This run uses the IHP SG13G2 PDK with a modified .lib file. The gates' delay, capacitance and power values were changed, so the results differ from those of the original IHP SG13G2. The other PDK files (.lef, .gds, wire RC) are unchanged.

### src/rtl/mips_pkg.sv
// Shared definitions for the instruction fetch unit and the control unit.
//   PC_* : next-PC select codes driven by the control unit on pcsource.
//   state_e : fetch unit FSM encoding.
//   RESET_PC_DEFAULT : default program counter after reset.
package mips_pkg;

  localparam logic [1:0] PC_SEQ = 2'b00;  // pc + 4
  localparam logic [1:0] PC_BR  = 2'b01;  // pc + 4 + (sext(off) << 2)
  localparam logic [1:0] PC_JR  = 2'b10;  // register target
  localparam logic [1:0] PC_J   = 2'b11;  // pseudo-direct jump / jal

  localparam logic [31:0] RESET_PC_DEFAULT = 32'h0000_0000;

  typedef enum logic {
    S_FETCH = 1'b0,
    S_EXEC  = 1'b1
  } state_e;

endpackage

### src/rtl/ifu_fetch_if.sv
// Instruction memory request/acknowledge bus.
//   req   : fetch request, held until ack
//   addr  : word address of the fetch, stable while req is high
//   ack   : rdata is valid in this cycle
//   rdata : fetched instruction word
// master = fetch unit side, slave = instruction memory side.
interface ifu_fetch_if;

  logic        req;
  logic [31:0] addr;
  logic        ack;
  logic [31:0] rdata;

  modport master (
    output req,
    output addr,
    input  ack,
    input  rdata
  );

  modport slave (
    input  req,
    input  addr,
    output ack,
    output rdata
  );

endinterface

### src/rtl/npc_calc.sv
// Combinational next-PC selection.
//   pc            : current program counter
//   pcsource      : select code (PC_SEQ / PC_BR / PC_JR / PC_J)
//   br_off        : instr[15:0], signed word offset relative to pc + 4
//   j_target      : instr[25:0], word index inside the low 256 MiB
//   jr_addr       : register value for jr
//   npc           : selected next PC, wraps modulo 2^32
//   jr_misaligned : jr is selected and jr_addr is not word aligned
module npc_calc
  import mips_pkg::*;
(
  input  logic [31:0] pc,
  input  logic [1:0]  pcsource,
  input  logic [15:0] br_off,
  input  logic [25:0] j_target,
  input  logic [31:0] jr_addr,
  output logic [31:0] npc,
  output logic        jr_misaligned
);

  logic [31:0] pc_seq;
  logic [31:0] br_disp;

  assign pc_seq  = pc + 32'd4;
  assign br_disp = {{14{br_off[15]}}, br_off, 2'b00};

  always_comb begin
    npc           = pc_seq;
    jr_misaligned = 1'b0;
    case (pcsource)
      PC_SEQ: npc = pc_seq;
      PC_BR:  npc = pc_seq + br_disp;
      PC_JR: begin
        // Low bits are dropped so the PC stays word aligned; the caller flags it.
        npc           = {jr_addr[31:2], 2'b00};
        jr_misaligned = |jr_addr[1:0];
      end
      PC_J:   npc = {4'b0000, j_target, 2'b00};
      default: npc = pc_seq;
    endcase
  end

endmodule

### src/rtl/ifu_fetch.sv
// Instruction fetch unit: owns the PC, fetches over the imem bus into the
// instruction register, presents it for one execute phase and then advances
// the PC according to the control unit's pcsource.
//   clk, rst    : clock and synchronous active-high reset
//   pcsource    : next-PC select, sampled on the advancing edge only
//   br_off      : branch offset field
//   j_target    : jump field
//   jr_addr     : jr register target
//   stall       : holds the execute phase
//   imem        : instruction memory bus (master side)
//   instr       : instruction register
//   instr_valid : instr is being executed this cycle
//   pc          : current PC
//   pc_plus4    : pc + 4 (jal link value)
//   retired     : completed instruction count, wraps
//   align_err   : sticky, a jr targeted a non word-aligned address
module ifu_fetch
  import mips_pkg::*;
#(
  parameter logic [31:0] RESET_PC = RESET_PC_DEFAULT,
  parameter int unsigned CNT_W    = 32
) (
  input  logic             clk,
  input  logic             rst,
  input  logic [1:0]       pcsource,
  input  logic [15:0]      br_off,
  input  logic [25:0]      j_target,
  input  logic [31:0]      jr_addr,
  input  logic             stall,
  ifu_fetch_if.master      imem,
  output logic [31:0]      instr,
  output logic             instr_valid,
  output logic [31:0]      pc,
  output logic [31:0]      pc_plus4,
  output logic [CNT_W-1:0] retired,
  output logic             align_err
);

  state_e           state_q, state_d;
  logic [31:0]      pc_q, pc_d;
  logic [31:0]      instr_q, instr_d;
  logic [CNT_W-1:0] retired_q, retired_d;
  logic             align_err_q, align_err_d;

  logic [31:0] npc;
  logic        jr_misaligned;
  logic        advance;

  npc_calc u_npc_calc (
    .pc            (pc_q),
    .pcsource      (pcsource),
    .br_off        (br_off),
    .j_target      (j_target),
    .jr_addr       (jr_addr),
    .npc           (npc),
    .jr_misaligned (jr_misaligned)
  );

  assign advance = (state_q == S_EXEC) && !stall;

  always_comb begin
    state_d     = state_q;
    pc_d        = pc_q;
    instr_d     = instr_q;
    retired_d   = retired_q;
    align_err_d = align_err_q;
    case (state_q)
      S_FETCH: begin
        if (imem.ack) begin
          instr_d = imem.rdata;
          state_d = S_EXEC;
        end
      end
      S_EXEC: begin
        // ack is ignored here; only stall can hold the instruction.
        if (advance) begin
          pc_d        = npc;
          retired_d   = retired_q + CNT_W'(1);
          align_err_d = align_err_q | jr_misaligned;
          state_d     = S_FETCH;
        end
      end
      default: state_d = S_FETCH;
    endcase
  end

  always_ff @(posedge clk) begin
    if (rst) begin
      state_q     <= S_FETCH;
      pc_q        <= RESET_PC;
      instr_q     <= '0;
      retired_q   <= '0;
      align_err_q <= 1'b0;
    end else begin
      state_q     <= state_d;
      pc_q        <= pc_d;
      instr_q     <= instr_d;
      retired_q   <= retired_d;
      align_err_q <= align_err_d;
    end
  end

  // Masked by rst so nothing is requested or presented during the reset cycle.
  assign imem.req    = (state_q == S_FETCH) && !rst;
  assign imem.addr   = pc_q;
  assign instr_valid = (state_q == S_EXEC) && !rst;
  assign instr       = instr_q;
  assign pc          = pc_q;
  assign pc_plus4    = pc_q + 32'd4;
  assign retired     = retired_q;
  assign align_err   = align_err_q;

endmodule
### src/flat_wrapper.sv
// flat-port wrapper written by rule: the top's interface ports become plain ports
module ifu_fetch_flat import mips_pkg::*;
#(
  parameter logic [31:0] RESET_PC = RESET_PC_DEFAULT,
  parameter int unsigned CNT_W    = 32
)
  (clk, rst, pcsource, br_off, j_target, jr_addr, stall, instr, instr_valid, pc, pc_plus4, retired, align_err, imem_req, imem_addr, imem_ack, imem_rdata);
  ifu_fetch_if imem_i ();
  input  logic clk;
  input  logic rst;
  input  logic [1:0] pcsource;
  input  logic [15:0] br_off;
  input  logic [25:0] j_target;
  input  logic [31:0] jr_addr;
  input  logic stall;
  output logic [31:0] instr;
  output logic instr_valid;
  output logic [31:0] pc;
  output logic [31:0] pc_plus4;
  output logic [CNT_W-1:0] retired;
  output logic align_err;
  output wire logic [$bits(imem_i.req)-1:0] imem_req;
  output wire logic [$bits(imem_i.addr)-1:0] imem_addr;
  input wire logic [$bits(imem_i.ack)-1:0] imem_ack;
  input wire logic [$bits(imem_i.rdata)-1:0] imem_rdata;
  assign imem_req = imem_i.req;
  assign imem_addr = imem_i.addr;
  assign imem_i.ack = imem_ack;
  assign imem_i.rdata = imem_rdata;
  ifu_fetch #(.RESET_PC(RESET_PC), .CNT_W(CNT_W)) u_core (.clk(clk), .rst(rst), .pcsource(pcsource), .br_off(br_off), .j_target(j_target), .jr_addr(jr_addr), .stall(stall), .imem(imem_i), .instr(instr), .instr_valid(instr_valid), .pc(pc), .pc_plus4(pc_plus4), .retired(retired), .align_err(align_err));
endmodule
### config.mk
export PLATFORM = ihp-sg13g2
export DESIGN_NAME = ifu_fetch_flat
export DESIGN_NICKNAME = d
export VERILOG_FILES = /design/src/rtl/mips_pkg.sv /design/src/rtl/ifu_fetch_if.sv /design/src/rtl/npc_calc.sv /design/src/rtl/ifu_fetch.sv /design/src/flat_wrapper.sv
export SDC_FILE = /design/constraint.sdc
export NUM_CORES = 1
export LEC_CHECK = 0
export BUFFER_PORTS_ARGS = -buffer_cell sg13g2_buf_2
export CORE_UTILIZATION = 50
export CTS_CLUSTER_SIZE = 7
export DETAILED_ROUTE_END_ITERATION = 10
export HOLD_SLACK_MARGIN = 0.02
export LIB_FILES = /design/modified/sg13g2_stdcell_typ_1p20V_25C.lib
export PLACE_DENSITY = 0.8
export SLEW_MARGIN = 20
export SYNTH_ARGS = -nofsm -noshare
export SYNTH_HDL_FRONTEND = slang
export SYNTH_HIERARCHICAL = 1
export SYNTH_SLANG_ARGS = --single-unit
### constraint.sdc
create_clock -name clk -period 4.05 [get_ports clk]
set_input_delay 1.215 -clock clk [delete_from_list [all_inputs] [get_ports clk]]
set_output_delay 1.215 -clock clk [all_outputs]
set_load 0.02 [all_outputs]
### ihp-sg13g2_excerpts/config.mk
# Excerpt of ihp-sg13g2/config.mk
# A value set with ?= is a default, which the design's own settings replace.
export DONT_USE_CELLS += \
sg13g2_lgcp_1 \
sg13g2_sighold \
sg13g2_slgcp_1 \
sg13g2_dfrbp_2
export CORE_MARGIN ?= 17.5
export PLACE_DENSITY ?= 0.65
export MIN_ROUTING_LAYER    ?= Metal2
export MAX_ROUTING_LAYER    ?= Metal5
### ihp-sg13g2_excerpts/tech.lef
# Excerpt of ihp-sg13g2/lef/sg13g2_tech.lef
LAYER Metal2
  TYPE ROUTING ;
  DIRECTION VERTICAL ;
  PITCH 0.48 ;
  WIDTH 0.20 ;
END Metal2
LAYER Metal3
  TYPE ROUTING ;
  DIRECTION HORIZONTAL ;
  PITCH 0.42 ;
  WIDTH 0.20 ;
END Metal3
LAYER Metal4
  TYPE ROUTING ;
  DIRECTION VERTICAL ;
  PITCH 0.48 ;
  WIDTH 0.20 ;
END Metal4
LAYER Metal5
  TYPE ROUTING ;
  DIRECTION HORIZONTAL ;
  PITCH 0.42 ;
  WIDTH 0.20 ;
END Metal5
# Excerpt of ihp-sg13g2/lef/sg13g2_stdcell.lef
SITE CoreSite
  CLASS CORE ;
  SIZE 0.48 BY 3.78 ;
END CoreSite
### ihp-sg13g2_excerpts/setRC.tcl
# Excerpt of ihp-sg13g2/setRC.tcl
# kohm/um and pF/um, for estimates until the routed wires are extracted.
set_layer_rc -layer Metal2 -resistance 2.53519E-03 -capacitance 1.69121E-04
set_layer_rc -layer Metal3 -resistance 1.54329E-03 -capacitance 1.82832E-04
set_layer_rc -layer Metal4 -resistance 6.31424E-04 -capacitance 1.66454E-04
set_layer_rc -layer Metal5 -resistance 6.84051E-04 -capacitance 8.57431E-05
set_wire_rc -signal -resistance 2.07259E-03 -capacitance 1.73072E-04
set_wire_rc -clock -resistance 2.48603E-03 -capacitance 1.44812E-04
### ihp-sg13g2_excerpts/modified/cells.lib
/* Modified .lib (not the original IHP SG13G2 values) */
/* Excerpt of the modified library that the flow read. Cells: for some kinds of gate, the type with
   the most instances after synthesis (run 1). Some cells of the worst setup path after synthesis
   (run 1) are included. Delay tables are given for some arcs of that path, cut to the rows and
   columns near its slews and loads. Where several tables fit an arc's edges, the slowest sets its
   delay; tables that set no delay on this path are left out. Further tables are examples, with
   their first few index points only. Other cells, attributes and tables are omitted. */
/* /design/modified/sg13g2_stdcell_typ_1p20V_25C.lib (modified) */
library (sg13g2_stdcell_typ_1p20V_25C) {
  delay_model : table_lookup;
  capacitive_load_unit (1,pf);
  leakage_power_unit : "1pW";
  time_unit : "1ns";
  voltage_unit : "1V";
  nom_voltage : 1.2;
  power_lut_template (POWER_7x7ds1) {
    variable_1 : input_transition_time;
    variable_2 : total_output_net_capacitance;
  }
  lu_table_template (TIMING_DELAY_7x7ds1) {
    variable_1 : input_net_transition;
    variable_2 : total_output_net_capacitance;
  }
  power_lut_template (passive_POWER_7x1ds1) {
    variable_1 : input_transition_time;
  }
  cell (sg13g2_a21oi_1) {
    area : 9.072;
    cell_leakage_power : 90.4368;
    pin (Y) {
      direction : "output";
      function : "!((A1*A2)+B1)";
      timing () {
        related_pin : "A1";
        timing_sense : negative_unate;
        timing_type : combinational;
        cell_rise (TIMING_DELAY_7x7ds1) {
          index_1 ("0.0186, 0.0966");
          index_2 ("0.001, 0.0234, 0.039");
          values ( \
            "0.0464411, 0.176916, 0.266049", \
            "0.0719213, 0.20905, 0.298603" \
          );
        }
      }
    }
    pin (A1) {
      direction : "input";
      capacitance : 0.00355643;
    }
    pin (A2) {
      direction : "input";
      capacitance : 0.0035984;
    }
    pin (B1) {
      direction : "input";
      capacitance : 0.00339638;
    }
  }
  cell (sg13g2_and2_1) {
    area : 9.072;
    cell_leakage_power : 214.672;
    pin (X) {
      direction : "output";
      function : "(A*B)";
    }
    pin (A) {
      direction : "input";
      capacitance : 0.00246628;
    }
    pin (B) {
      direction : "input";
      capacitance : 0.00246004;
    }
  }
  cell (sg13g2_and3_1) {
    area : 12.7008;
    pin (X) {
      direction : "output";
      function : "(A*B*C)";
      timing () {
        related_pin : "B";
        timing_sense : positive_unate;
        timing_type : combinational;
        cell_rise (TIMING_DELAY_7x7ds1) {
          index_1 ("0.0186, 0.0966");
          index_2 ("0.001, 0.0234");
          values ( \
            "0.115953, 0.204249", \
            "0.151844, 0.240984" \
          );
        }
      }
    }
    pin (A) {
      direction : "input";
      capacitance : 0.00245965;
    }
    pin (B) {
      direction : "input";
      capacitance : 0.00243898;
    }
    pin (C) {
      direction : "input";
      capacitance : 0.00244681;
    }
  }
  cell (sg13g2_buf_1) {
    area : 7.2576;
    cell_leakage_power : 119.142;
    pin (X) {
      direction : "output";
      function : "A";
      timing () {
        related_pin : "A";
        timing_sense : positive_unate;
        timing_type : combinational;
        cell_rise (TIMING_DELAY_7x7ds1) {
          index_1 ("0.0186, 0.0966");
          index_2 ("0.0234, 0.039, 0.0648");
          values ( \
            "0.191423, 0.263759, 0.38316", \
            "0.247718, 0.320172, 0.439385" \
          );
        }
      }
    }
    pin (A) {
      direction : "input";
      capacitance : 0.00244446;
    }
  }
  cell (sg13g2_dfrbpq_1) {
    area : 48.9888;
    cell_leakage_power : 469.675;
    pin (Q) {
      direction : "output";
      function : "IQ";
      timing () {
        related_pin : "CLK";
        timing_sense : non_unate;
        timing_type : rising_edge;
        cell_rise (TIMING_DELAY_7x7ds1) {
          index_1 ("0.0186, 0.0966");
          index_2 ("0.001, 0.0234");
          values ( \
            "0.173506, 0.245927", \
            "0.21521, 0.288269" \
          );
        }
      }
    }
    pin (CLK) {
      direction : "input";
      capacitance : 0.00279738;
      internal_power () {
        rise_power (passive_POWER_7x1ds1) {
          index_1 ("0.0186, 0.0966, 0.174");
          values ( \
            "0.0129248, 0.0124728, 0.0125037" \
          );
        }
      }
    }
    pin (D) {
      direction : "input";
      capacitance : 0.00143382;
    }
    pin (RESET_B) {
      direction : "input";
      capacitance : 0.00513753;
    }
    ff (IQ,IQN) {
      clear : "RESET_B'";
      clocked_on : "CLK";
      next_state : "D";
    }
  }
  cell (sg13g2_inv_1) {
    area : 5.4432;
    cell_leakage_power : 66.7834;
    pin (Y) {
      direction : "output";
      function : "!(A)";
      timing () {
        related_pin : "A";
        timing_sense : negative_unate;
        timing_type : combinational;
        cell_rise (TIMING_DELAY_7x7ds1) {
          index_1 ("0.0186, 0.0966");
          index_2 ("0.001, 0.0234");
          values ( \
            "0.027968, 0.11546", \
            "0.0541734, 0.173235" \
          );
        }
      }
    }
    pin (A) {
      direction : "input";
      capacitance : 0.00321154;
    }
  }
  cell (sg13g2_mux2_1) {
    area : 18.144;
    cell_leakage_power : 194.608;
    pin (X) {
      direction : "output";
      function : "(!S*A0)+(S*A1)";
      timing () {
        related_pin : "S";
        timing_sense : positive_unate;
        timing_type : combinational;
        when : "(!A0 * A1)";
        cell_fall (TIMING_DELAY_7x7ds1) {
          index_1 ("0.0186, 0.0966");
          index_2 ("0.001, 0.0234");
          values ( \
            "0.153688, 0.247226", \
            "0.196982, 0.290844" \
          );
        }
      }
      timing () {
        related_pin : "S";
        timing_sense : negative_unate;
        timing_type : combinational;
        when : "(A0 * !A1)";
        cell_fall (TIMING_DELAY_7x7ds1) {
          index_1 ("0.0186, 0.0966");
          index_2 ("0.001, 0.0234");
          values ( \
            "0.196822, 0.290651", \
            "0.244229, 0.337956" \
          );
        }
      }
    }
    pin (A0) {
      direction : "input";
      capacitance : 0.00286397;
    }
    pin (A1) {
      direction : "input";
      capacitance : 0.00297115;
    }
    pin (S) {
      direction : "input";
      capacitance : 0.00520182;
    }
  }
  cell (sg13g2_nand2_1) {
    area : 7.2576;
    cell_leakage_power : 115.369;
    pin (Y) {
      direction : "output";
      function : "!(A*B)";
      timing () {
        related_pin : "A";
        timing_sense : negative_unate;
        timing_type : combinational;
        cell_fall (TIMING_DELAY_7x7ds1) {
          index_1 ("0.0186, 0.0966, 0.174");
          index_2 ("0.001, 0.0234");
          values ( \
            "0.0400986, 0.165109", \
            "0.0703985, 0.220247", \
            "0.0874777, 0.267593" \
          );
        }
      }
      internal_power () {
        related_pin : "B";
        rise_power (POWER_7x7ds1) {
          index_1 ("0.0186, 0.0966, 0.174");
          index_2 ("0.001, 0.0234, 0.039");
          values ( \
            "0.00149616, 0.00160932, 0.00159039", \
            "0.00137915, 0.00150491, 0.00150889", \
            "0.00146838, 0.00145761, 0.00148607" \
          );
        }
      }
    }
    pin (A) {
      direction : "input";
      capacitance : 0.00277049;
    }
    pin (B) {
      direction : "input";
      capacitance : 0.002859;
    }
  }
  cell (sg13g2_nor2_1) {
    area : 7.2576;
    cell_leakage_power : 100.337;
    pin (Y) {
      direction : "output";
      function : "!(A+B)";
    }
    pin (A) {
      direction : "input";
      capacitance : 0.00386166;
    }
    pin (B) {
      direction : "input";
      capacitance : 0.00370721;
    }
  }
  cell (sg13g2_nor3_1) {
    area : 9.072;
    pin (Y) {
      direction : "output";
      function : "!(A+B+C)";
      timing () {
        related_pin : "B";
        timing_sense : negative_unate;
        timing_type : combinational;
        cell_fall (TIMING_DELAY_7x7ds1) {
          index_1 ("0.174, 0.3294, 0.6408");
          index_2 ("0.001, 0.0234, 0.039");
          values ( \
            "0.076383, 0.169814, 0.214689", \
            "0.0989481, 0.226689, 0.283965", \
            "0.128443, 0.30953, 0.387782" \
          );
        }
      }
    }
    pin (A) {
      direction : "input";
      capacitance : 0.00382394;
    }
    pin (B) {
      direction : "input";
      capacitance : 0.00383827;
    }
    pin (C) {
      direction : "input";
      capacitance : 0.00368143;
    }
  }
  cell (sg13g2_o21ai_1) {
    area : 9.072;
    cell_leakage_power : 106.378;
    pin (Y) {
      direction : "output";
      function : "!((A1+A2)*B1)";
      timing () {
        related_pin : "A2";
        timing_sense : negative_unate;
        timing_type : combinational;
        cell_rise (TIMING_DELAY_7x7ds1) {
          index_1 ("0.0186, 0.0966, 0.174");
          index_2 ("0.001, 0.0234, 0.039");
          values ( \
            "0.0801228, 0.296419, 0.443518", \
            "0.120419, 0.345229, 0.492811", \
            "0.148703, 0.392909, 0.541091" \
          );
        }
      }
    }
    pin (A1) {
      direction : "input";
      capacitance : 0.00461902;
    }
    pin (A2) {
      direction : "input";
      capacitance : 0.00457662;
    }
    pin (B1) {
      direction : "input";
      capacitance : 0.00439719;
    }
  }
  cell (sg13g2_or2_1) {
    area : 9.072;
    cell_leakage_power : 110.299;
    pin (X) {
      direction : "output";
      function : "(A+B)";
      timing () {
        related_pin : "A";
        timing_sense : positive_unate;
        timing_type : combinational;
        cell_rise (TIMING_DELAY_7x7ds1) {
          index_1 ("0.0186, 0.0966");
          index_2 ("0.001, 0.0234, 0.039");
          values ( \
            "0.103151, 0.223884, 0.303366", \
            "0.171161, 0.292851, 0.372431" \
          );
        }
      }
    }
    pin (A) {
      direction : "input";
      capacitance : 0.0033575;
    }
    pin (B) {
      direction : "input";
      capacitance : 0.00312408;
    }
  }
  cell (sg13g2_tiehi) {
    area : 7.2576;
    cell_leakage_power : 76.6473;
    pin (L_HI) {
      direction : "output";
      function : "1";
    }
  }
  cell (sg13g2_xnor2_1) {
    area : 14.5152;
    cell_leakage_power : 198.662;
    pin (Y) {
      direction : "output";
      function : "!(A^B)";
      timing () {
        related_pin : "A";
        timing_sense : non_unate;
        timing_type : combinational;
        cell_rise (TIMING_DELAY_7x7ds1) {
          index_1 ("0.0186, 0.0966");
          index_2 ("0.001, 0.0234");
          values ( \
            "0.0630995, 0.216241", \
            "0.0950478, 0.253556" \
          );
        }
      }
      internal_power () {
        related_pin : "B";
        rise_power (POWER_7x7ds1) {
          index_1 ("0.0186, 0.0966");
          index_2 ("0.001, 0.0234, 0.039");
          values ( \
            "0.0116138, 0.0115655, 0.011302", \
            "0.0111215, 0.0113517, 0.0112957" \
          );
        }
      }
    }
    pin (A) {
      direction : "input";
      capacitance : 0.00702724;
    }
    pin (B) {
      direction : "input";
      capacitance : 0.00636039;
    }
  }
}
Results with the modified .lib:
== Use of the excerpt's cells after synthesis (run 1) ==
Instances and area
  nand2_1: number 208, area of all instances 1509.6 µm²
  a21oi_1: number 105, area of all instances 952.6 µm²
  dfrbpq_1: number 98, area of all instances 4800.9 µm²
  buf_1: number 96, area of all instances 696.7 µm²
  nor2_1: number 88, area of all instances 638.7 µm²
  xnor2_1: number 66, area of all instances 958.0 µm²
  o21ai_1: number 54, area of all instances 489.9 µm²
  inv_1: number 32, area of all instances 174.2 µm²
  and2_1: number 29, area of all instances 263.1 µm²
  mux2_1: number 20, area of all instances 362.9 µm²
  nor3_1: number 18, area of all instances 163.3 µm²
  and3_1: number 15, area of all instances 190.5 µm²
  or2_1: number 15, area of all instances 136.1 µm²
  tiehi: number 1, area of all instances 7.3 µm²
  other types (24): number 282, area of all instances 3679.0 µm²
  total: number 1127, area of all instances 15022.6 µm²

== Cell delays on the worst setup path before layout (run 1) ==
OpenSTA, ideal clock, no wires.
Start of the path
  kind: in2reg
  arrival at the input port: 1.2150 ns
Arcs
  buf_1: arc A to X, transitions rise to rise, input slew 0.0000 ns, fanout 6, load capacitance 0.0238 pF, arc delay 0.1799 ns, arrival at the output 1.3949 ns
  nor3_1: arc B to Y, transitions rise to fall, input slew 0.1746 ns, fanout 1, load capacitance 0.0038 pF, arc delay 0.0883 ns, arrival at the output 1.4832 ns
  nor4_1: arc B to Y, transitions fall to rise, input slew 0.0573 ns, fanout 3, load capacitance 0.0089 pF, arc delay 0.2333 ns, arrival at the output 1.7165 ns
  a221oi_1: arc B1 to Y, transitions rise to fall, input slew 0.2254 ns, fanout 2, load capacitance 0.0070 pF, arc delay 0.1409 ns, arrival at the output 1.8574 ns
  a221oi_1: arc A2 to Y, transitions fall to rise, input slew 0.1136 ns, fanout 4, load capacitance 0.0178 pF, arc delay 0.3014 ns, arrival at the output 2.1588 ns
  and4_1: arc A to X, transitions rise to rise, input slew 0.2859 ns, fanout 1, load capacitance 0.0032 pF, arc delay 0.2381 ns, arrival at the output 2.3969 ns
  a21o_1: arc B1 to X, transitions rise to rise, input slew 0.0542 ns, fanout 1, load capacitance 0.0029 pF, arc delay 0.0733 ns, arrival at the output 2.4702 ns
  buf_2: arc A to X, transitions rise to rise, input slew 0.0295 ns, fanout 5, load capacitance 0.0217 pF, arc delay 0.1544 ns, arrival at the output 2.6247 ns
  a22oi_1: arc A1 to Y, transitions rise to fall, input slew 0.0922 ns, fanout 1, load capacitance 0.0038 pF, arc delay 0.0867 ns, arrival at the output 2.7114 ns
  buf_4: arc A to X, transitions fall to fall, input slew 0.0601 ns, fanout 8, load capacitance 0.0230 pF, arc delay 0.1622 ns, arrival at the output 2.8736 ns
  nand4_1: arc B to Y, transitions fall to rise, input slew 0.0558 ns, fanout 1, load capacitance 0.0025 pF, arc delay 0.0659 ns, arrival at the output 2.9395 ns
  and3_1: arc B to X, transitions rise to rise, input slew 0.0664 ns, fanout 1, load capacitance 0.0042 pF, arc delay 0.1505 ns, arrival at the output 3.0900 ns
  buf_4: arc A to X, transitions rise to rise, input slew 0.0438 ns, fanout 7, load capacitance 0.0260 pF, arc delay 0.1741 ns, arrival at the output 3.2640 ns
  mux2_1: arc S to X, transitions rise to fall, input slew 0.0726 ns, fanout 1, load capacitance 0.0052 pF, arc delay 0.2470 ns, arrival at the output 3.5111 ns
  mux2_1: arc S to X, transitions fall to fall, input slew 0.0627 ns, fanout 1, load capacitance 0.0043 pF, arc delay 0.1921 ns, arrival at the output 3.7031 ns
  o21ai_1: arc A2 to Y, transitions fall to rise, input slew 0.0593 ns, fanout 1, load capacitance 0.0028 pF, arc delay 0.1190 ns, arrival at the output 3.8221 ns
  nand2_1: arc A to Y, transitions rise to fall, input slew 0.1136 ns, fanout 1, load capacitance 0.0036 pF, arc delay 0.0922 ns, arrival at the output 3.9144 ns
  a21oi_1: arc A1 to Y, transitions fall to rise, input slew 0.0763 ns, fanout 1, load capacitance 0.0014 pF, arc delay 0.0678 ns, arrival at the output 3.9822 ns
At the end point
  arrival: 3.9822 ns
  data required time: 3.9047 ns
  setup slack: -0.0775 ns

Results with the modified .lib:
==> results.json, run 1 <==
{
  "worst_path_max_delay_cell": "or4_1",
  "rsz0062_at_grt": "no",
  "vias_per_cell": 5.76,
  "outcome": "complete, but fails checks",
  "cp_data_required_time_ps": 2830,
  "layout.nets": 1632,
  "min_period_over_period_pct": 95.1,
  "avgSynthCellArea_um2": 13.3,
  "vias": 8819,
  "yosysUniqueCellTypes": 38,
  "ctsHoldBuffers": 0,
  "seq_area_um2": 4810,
  "cp_cell_sequence": "nand4_1 -> buf_4 -> or4_1 -> nor4_2 -> buf_8 -> nand4_1 -> xnor2_1 -> buf_2",
  "gr-total-overflow": 0,
  "cts_htree_levels": 4,
  "dp_hpwl_mm": 31.8,
  "finalSetupViolations": 0,
  "cts_root_buf": "buf_8",
  "synth_top_area_share_pct": 32.0,
  "cts_tree": "built",
  "cp_max_fo": 8,
  "drt_iter0_markers": 536,
  "p_total_mw": 3.30,
  "track_usage_pct": 11.6,
  "dp_cells": 1493,
  "die_width_um": 208,
  "startpoint_type": "flip-flop",
  "p_leak_nw": 925,
  "drive_gt1_share_pct": 21.4,
  "io_pins": 275,
  "fillers": 1620,
  "port_buffers": 274,
  "grt_pass1_vias": 8892,
  "skew_ps": 12.6,
  "nWellTaps": 0,
  "grt_max_degree": 17,
  "slew_viol_final": 0,
  "wirelength_mm": 38.5,
  "synth_cells": 1127,
  "numCtsBuffers": 17,
  "yosysMostFrequentCell": "nand2_1",
  "diodes": 0,
  "pwr-share-clk_pct": 39.6,
  "wl_per_cell_um": 25.1,
  "synth_commonest_cells": "nand2_1, a21oi_1, dfrbpq_1",
  "hold_viol_final": 0,
  "area_growth_syn_to_layout_pct": 26.1,
  "ys.flop_type": "dfrbpq_1",
  "power_switching_uw": 560,
  "p_sw_share_pct": 17.0,
  "seq_power_share_pct": 47.9,
  "crit_type": "reg2out",
  "fin_crit_ps": 3850,
  "syn_area_um2": 15000,
  "clkTransAtPathRegs_ps": 60,
  "violations": "fanout limit",
  "insertion_delay_ps": 560,
  "multi_input_area_um2": 8930,
  "drv_cap": 0,
  "synth_area_leader_cell": "dfrbpq_1",
  "powerDensity_nw_per_um2": 174,
  "clockBufferDepth": 2,
  "coreArea_um2": 29400,
  "chipHeight_um": 208,
  "synth_area_leaders": "dfrbpq_1, nand2_1, xnor2_1, a21oi_1, buf_1",
  "rows": 45,
  "cpMostUsedCell": "nand4_1",
  "grt_first_pass_wirelength_mm": 58.8,
  "die_area_um2": 43400,
  "drc": 0,
  "cp-end-kind": "primary output",
  "cts.sinks": 98,
  "ir_drop_mv": 4.74,
  "pwr-share-comb_pct": 12.6,
  "p_int_mw": 2.74,
  "finalWeightedCongestion": 0.583,
  "ys_seq_elements": 98,
  "cp_slowest_stage_delay_ps": 420,
  "drtPass1Iterations": 5,
  "antenna_found_initial": 0,
  "yosysSeqAreaShare_pct": 32.0,
  "tightest_slew_ps": 504,
  "fmax_ghz": 0.260,
  "start_util_pct": 51.1,
  "hold_class": "reg2reg",
  "fanout_violations": 1,
  "ys_warn_count": 5,
  "worstPathArrival_ps": 2640,
  "max-slew-margin-rel_pct": 79.9,
  "postRouteAntennaNets": 0,
  "fin_cells": 1532
}
-- sequential cells by signal, summed over array words and instances, names as in the netlist --
name / cells
u_core/align_err: 1
u_core/instr: 32
u_core/retired: 32
u_core/imem.addr: 32
u_core/state_q: 1
-- metrics by stage --
stage / setup TNS (ps) / util [%] / worst slack, ps / cell area [um2] / hold WS [ps]
after global placement: 0 / 61.1 / 36.2 / 18000 / 309
after CTS: 0 / 64.2 / 5.86 / 18900 / 336
after global routing: 0 / 64.4 / 8.61 / 18900 / 368
after detailed placement: -508 / 61.1 / -97.8 / 18000 / 317
final: 0 / 64.4 / 199 / 18900 / 337
after floorplan: 0 / - / 32.1 / 15700 / 361
-- kinds of logic after synthesis --
kind of cell              count (synthesis)  share of synthesized area, %
other                                     1                        0.0483
and+or+nand+nor                         532                          30.7
AOI/OAI and AO/OA                       200                          13.0
muxes                                    29                          4.70
DFF                                      98                          32.0
xor gates and xnor gates                113                          10.9
buffers and inverters                   154                          8.62
-- path summary, 6_finish.rpt --
path,startpoint,to,slack (ps),cells after the start
setup / recovery,u_core/imem.addr[5]$_SDFFE_PP0P_,pc_plus4[29],200,8
hold / removal,u_core/align_err$_SDFFE_PP0P_,u_core/align_err$_SDFFE_PP0P_,340,2
setup reg to reg,u_core/imem.addr[4]$_SDFFE_PP0P_,u_core/imem.addr[30]$_SDFFE_PP0P_,340,13
hold reg to reg,u_core/align_err$_SDFFE_PP0P_,u_core/align_err$_SDFFE_PP0P_,340,2
-- layout make-up --
type                    instances  share of cell area (%)
multi-input cells             874                    47.2
clock buffers                  31                    4.63
inverters                      32                   0.920
tie cells                      98                    3.76
flip-flops and latches         98                    25.4
repair buffers                399                    18.2
-- what timing repair did --
action	CTS	global route
endpoints found under the setup margin	8	14
cloned	0	0
setup buffers	4	4
pin swaps	4	3
resized for setup	1	8
-- power groups by stage --
| stage | registers, mW | logic, mW | clock network (mW) |
|---|---|---|---|
| 2_1_floorplan | 1.62 | 0.244 | 0 |
| 3_3_place_gp | 1.60 | 0.402 | 0 |
| 3_5_place_dp | 1.61 | 0.407 | 0 |
| 4_1_cts | 1.58 | 0.410 | 1.33 |
| 5_1_grt | 1.58 | 0.449 | 1.37 |
| 6_report | 1.58 | 0.414 | 1.31 |
-- metal layers --
layer	GRT usage (%)	wire [um]	share of wire (%)
Metal3	17.8	16700	43
Metal2	29.1	20100	52
Metal5	0	0	0
Metal4	0.553	1680	4.4
-- cell usage in the layout (no fill, tap or decap), drive strengths merged --
| master | instances |
|---|---|
| and2 | 30 |
| and4 | 10 |
| xor2 | 47 |
| nand3b | 3 |
| xnor2 | 66 |
| o21ai | 54 |
| or4 | 4 |
| buf | 430 |
| or2 | 15 |
| nor2 | 90 |
| mux2 | 20 |
| a21o | 13 |
| nand2b | 14 |
| nor4 | 10 |
| and3 | 16 |
| tiehi | 98 |
| or3 | 10 |
| nand2 | 209 |
| nor2b | 11 |
| a22oi | 16 |
| mux4 | 9 |
| inv | 32 |
| nand4 | 39 |
| a21oi | 106 |
| a221oi | 11 |
| nand3 | 52 |
| dfrbpq | 98 |
| nor3 | 19 |
-- critical path: cells and delay by family (launching register included) --
family | cells | cell delay (ps)
buf+inv | 3 | 640
flops | 1 | 260
xor+xnor | 1 | 160
simple gates | 4 | 1020
(Power assumes the default switching activity.)
==> run 2, diff against run 1 <==
- clock period: 4.05 -> 3.2 ns (I/O delays scaled with it)
Results with the modified .lib:
==> run 2 against run 1 <==
Net effect:
- the run ends with fanout limit, setup timing unresolved
- clock skew is 2.3 ps higher
- routed wire length rose by 4.9%
- largest cell class unchanged
- combinational power up 42%
- via count rose by 7.4%
- first-iteration DRC count increased by 15%
- global-route usage increased by 0.36 points
- design area rose by 7.7%
- sequential share of layout area shrank 1.8 points
- clock power grew 26%
- die area stayed put
- sequential cell count unchanged
- worst hold slack worse by 14 ps
==> results.json, run 2 (same netlist as run 1, synthesis figures left out) <==
{
  "outcome": "complete, but fails checks",
  "violations": "fanout limit, setup timing",
  "io_pins": 275,
  "drtPass1Iterations": 5,
  "worst_slack_ps": -451,
  "fillers": 1495,
  "min_period_over_period_pct": 114,
  "cp_max_fo": 8,
  "metal2_length_mm": 20.8,
  "diodes": 0,
  "tightest_slew_ps": 526,
  "vias_per_cell": 5.64,
  "design_area_um2": 20400,
  "cp_cell_sequence": "buf_1 -> nand4_1 -> buf_4 -> or4_1 -> nor4_2 -> buf_8 -> nand4_1 -> xnor2_1 -> buf_2",
  "postRouteAntennaNets": 0,
  "chipHeight_um": 208,
  "gr-total-overflow": 0,
  "cp_slowest_stage_delay_ps": 450,
  "worstHoldStart": "u_core/align_err$_SDFFE_PP0P_",
  "finalWeightedCongestion": 0.559,
  "clockBufferDepth": 2,
  "rows": 45,
  "ir_drop_mv": 4.59,
  "antenna_found_initial": 0,
  "hold_end": "u_core/align_err$_SDFFE_PP0P_",
  "die_width_um": 208,
  "cts_tree": "built",
  "crit_buf_inv": 4,
  "placed_area_um2": 18800,
  "hold_viol_final": 0,
  "nWellTaps": 0,
  "grt_pass1_vias": 9246,
  "numCtsBuffers": 17,
  "pwr-share-clk_pct": 39.0,
  "pwr-share-comb_pct": 13.8,
  "wirelength_mm": 40.4,
  "dr_wl_metal3_mm": 17.1,
  "final_cell_mix": "buf_2, buf_1, nand2_1",
  "cpMostUsedCell": "nand4_1",
  "cts_root_buf": "buf_8",
  "port_buffers": 274,
  "fanout_violations": 1,
  "dp_hpwl_mm": 32.5,
  "max-slew-margin-rel_pct": 79.0,
  "cp-end-kind": "primary output",
  "grt_first_pass_wirelength_mm": 60.8,
  "slew_viol_final": 0,
  "powerDensity_nw_per_um2": 207,
  "r2r-start": "u_core/imem.addr[9]$_SDFFE_PP0P_",
  "worstPathArrival_ps": 2690,
  "cp_num_cells": 9,
  "fmax_ghz": 0.274,
  "clkTransAtPathRegs_ps": 60,
  "metal4_length_mm": 2.38,
  "crit_type": "reg2out",
  "fin_crit_ps": 3650,
  "layout_commonest_cell": "buf_2",
  "p_leak_nw": 836,
  "die_area_um2": 43400,
  "grt_max_degree": 17,
  "start_util_pct": 51.1,
  "hold_class": "reg2reg",
  "coreArea_um2": 29400,
  "worst_path_max_delay_cell": "or4_1",
  "startpoint_type": "flip-flop",
  "power_switching_uw": 723,
  "drt_iter0_markers": 619,
  "drc": 0,
  "skew_ps": 14.8,
  "insertion_delay_ps": 560,
  "track_usage_pct": 11.9,
  "worstRegToRegCells": 18,
  "finalSetupViolations": 36,
  "wl_per_cell_um": 24.1,
  "fin_util_pct": 69.4,
  "cts_htree_levels": 4,
  "cts.sinks": 98,
  "layout.nets": 1779,
  "p_sw_share_pct": 17.1,
  "seq_power_share_pct": 47.2,
  "rsz0062_at_grt": "yes",
  "r2r_slack_ps": -240,
  "r2r_end": "u_core/imem.addr[31]$_SDFFE_PP0P_",
  "drv_cap": 0,
  "drive_gt1_share_pct": 23.6,
  "vias": 9468,
  "p_int_mw": 3.51,
  "area_growth_syn_to_layout_pct": 35.8,
  "cp_data_required_time_ps": 2240,
  "cpLargestDelayFamily": "simple AND/OR/NAND/NOR gates",
  "hold_depth": 2
}
run 2: changes by cell type in the layout (fill, tap and decap cells not counted), moves of 10 or more:
cell and delta:
buf_1 +112, buf_2 +21, nand2_1 -16, nand2_2 +16, buf_8 +10
run 2: metrics by stage:
stage               setup TNS [ps]  worst slack (ps)  hold WS (ps)  total power [mW]  cells
CTS                          -6310              -524           330              4.23   1662
detailed placement          -12220              -701           312              2.58   1597
global placement            -10270              -633           308              2.57   1597
floorplan                    -5830              -493           361              2.37   1224
finish                       -7720              -451           323              4.23   1679
global route                -15320              -613           346              4.36   1679
run 2: metal layers:
metal	vias to the layer above	track usage, %	part of all wire [%]
Metal4	9	0.635	5.9
Metal2	4216	29.9	52
Metal5	-	0	0.14
Metal1	4873	-	-
Metal3	370	18.4	42
run 2: layout make-up:
class / count / area [um2] / share of cell area (%)
multi-input cells: 874 / 9070 / 44.4
flip-flops and latches: 98 / 4810 / 23.6
repair buffers: 546 / 4770 / 23.4
clock buffers: 31 / 876 / 4.29
tie cells: 98 / 711 / 3.49
inverters: 32 / 174 / 0.854
run 2: power by group through the flow:
stage                     Combinational (mW)  Sequential (mW)  Clock (mW)
after detailed placement               0.547             2.03           0
after CTS                              0.561             2.00        1.67
final                                  0.586             2.00        1.65
after global routing                   0.634             2.00        1.73
after floorplan                        0.317             2.05           0
after global placement                 0.539             2.03           0
run 2: worst max-delay path by stage:
stage / from / endpoint
2_1_floorplan: br_off[0] / u_core/imem.addr[30]$_SDFFE_PP0P_
3_3_place_gp: br_off[1] / u_core/imem.addr[30]$_SDFFE_PP0P_
3_5_place_dp: br_off[0] / u_core/imem.addr[30]$_SDFFE_PP0P_
4_1_cts: u_core/imem.addr[9]$_SDFFE_PP0P_ / pc_plus4[31]
5_1_grt: u_core/imem.addr[8]$_SDFFE_PP0P_ / pc_plus4[29]
6_report: u_core/imem.addr[2]$_SDFFE_PP0P_ / pc_plus4[31]
run 2: what timing repair did:
item,in CTS,in global routing
endpoints found under the hold margin,0,0
gates resized for setup,33,47
hold buffers,0,0
cloned,0,0
pin swaps,42,59
setup endpoints to repair,40,42
setup buffers,38,29
run 2: tightest hold or removal path: stages, from the launching register on:
cell,delay (ps)
dfrbpq_1,210
a21oi_1,50
nor2_1,40
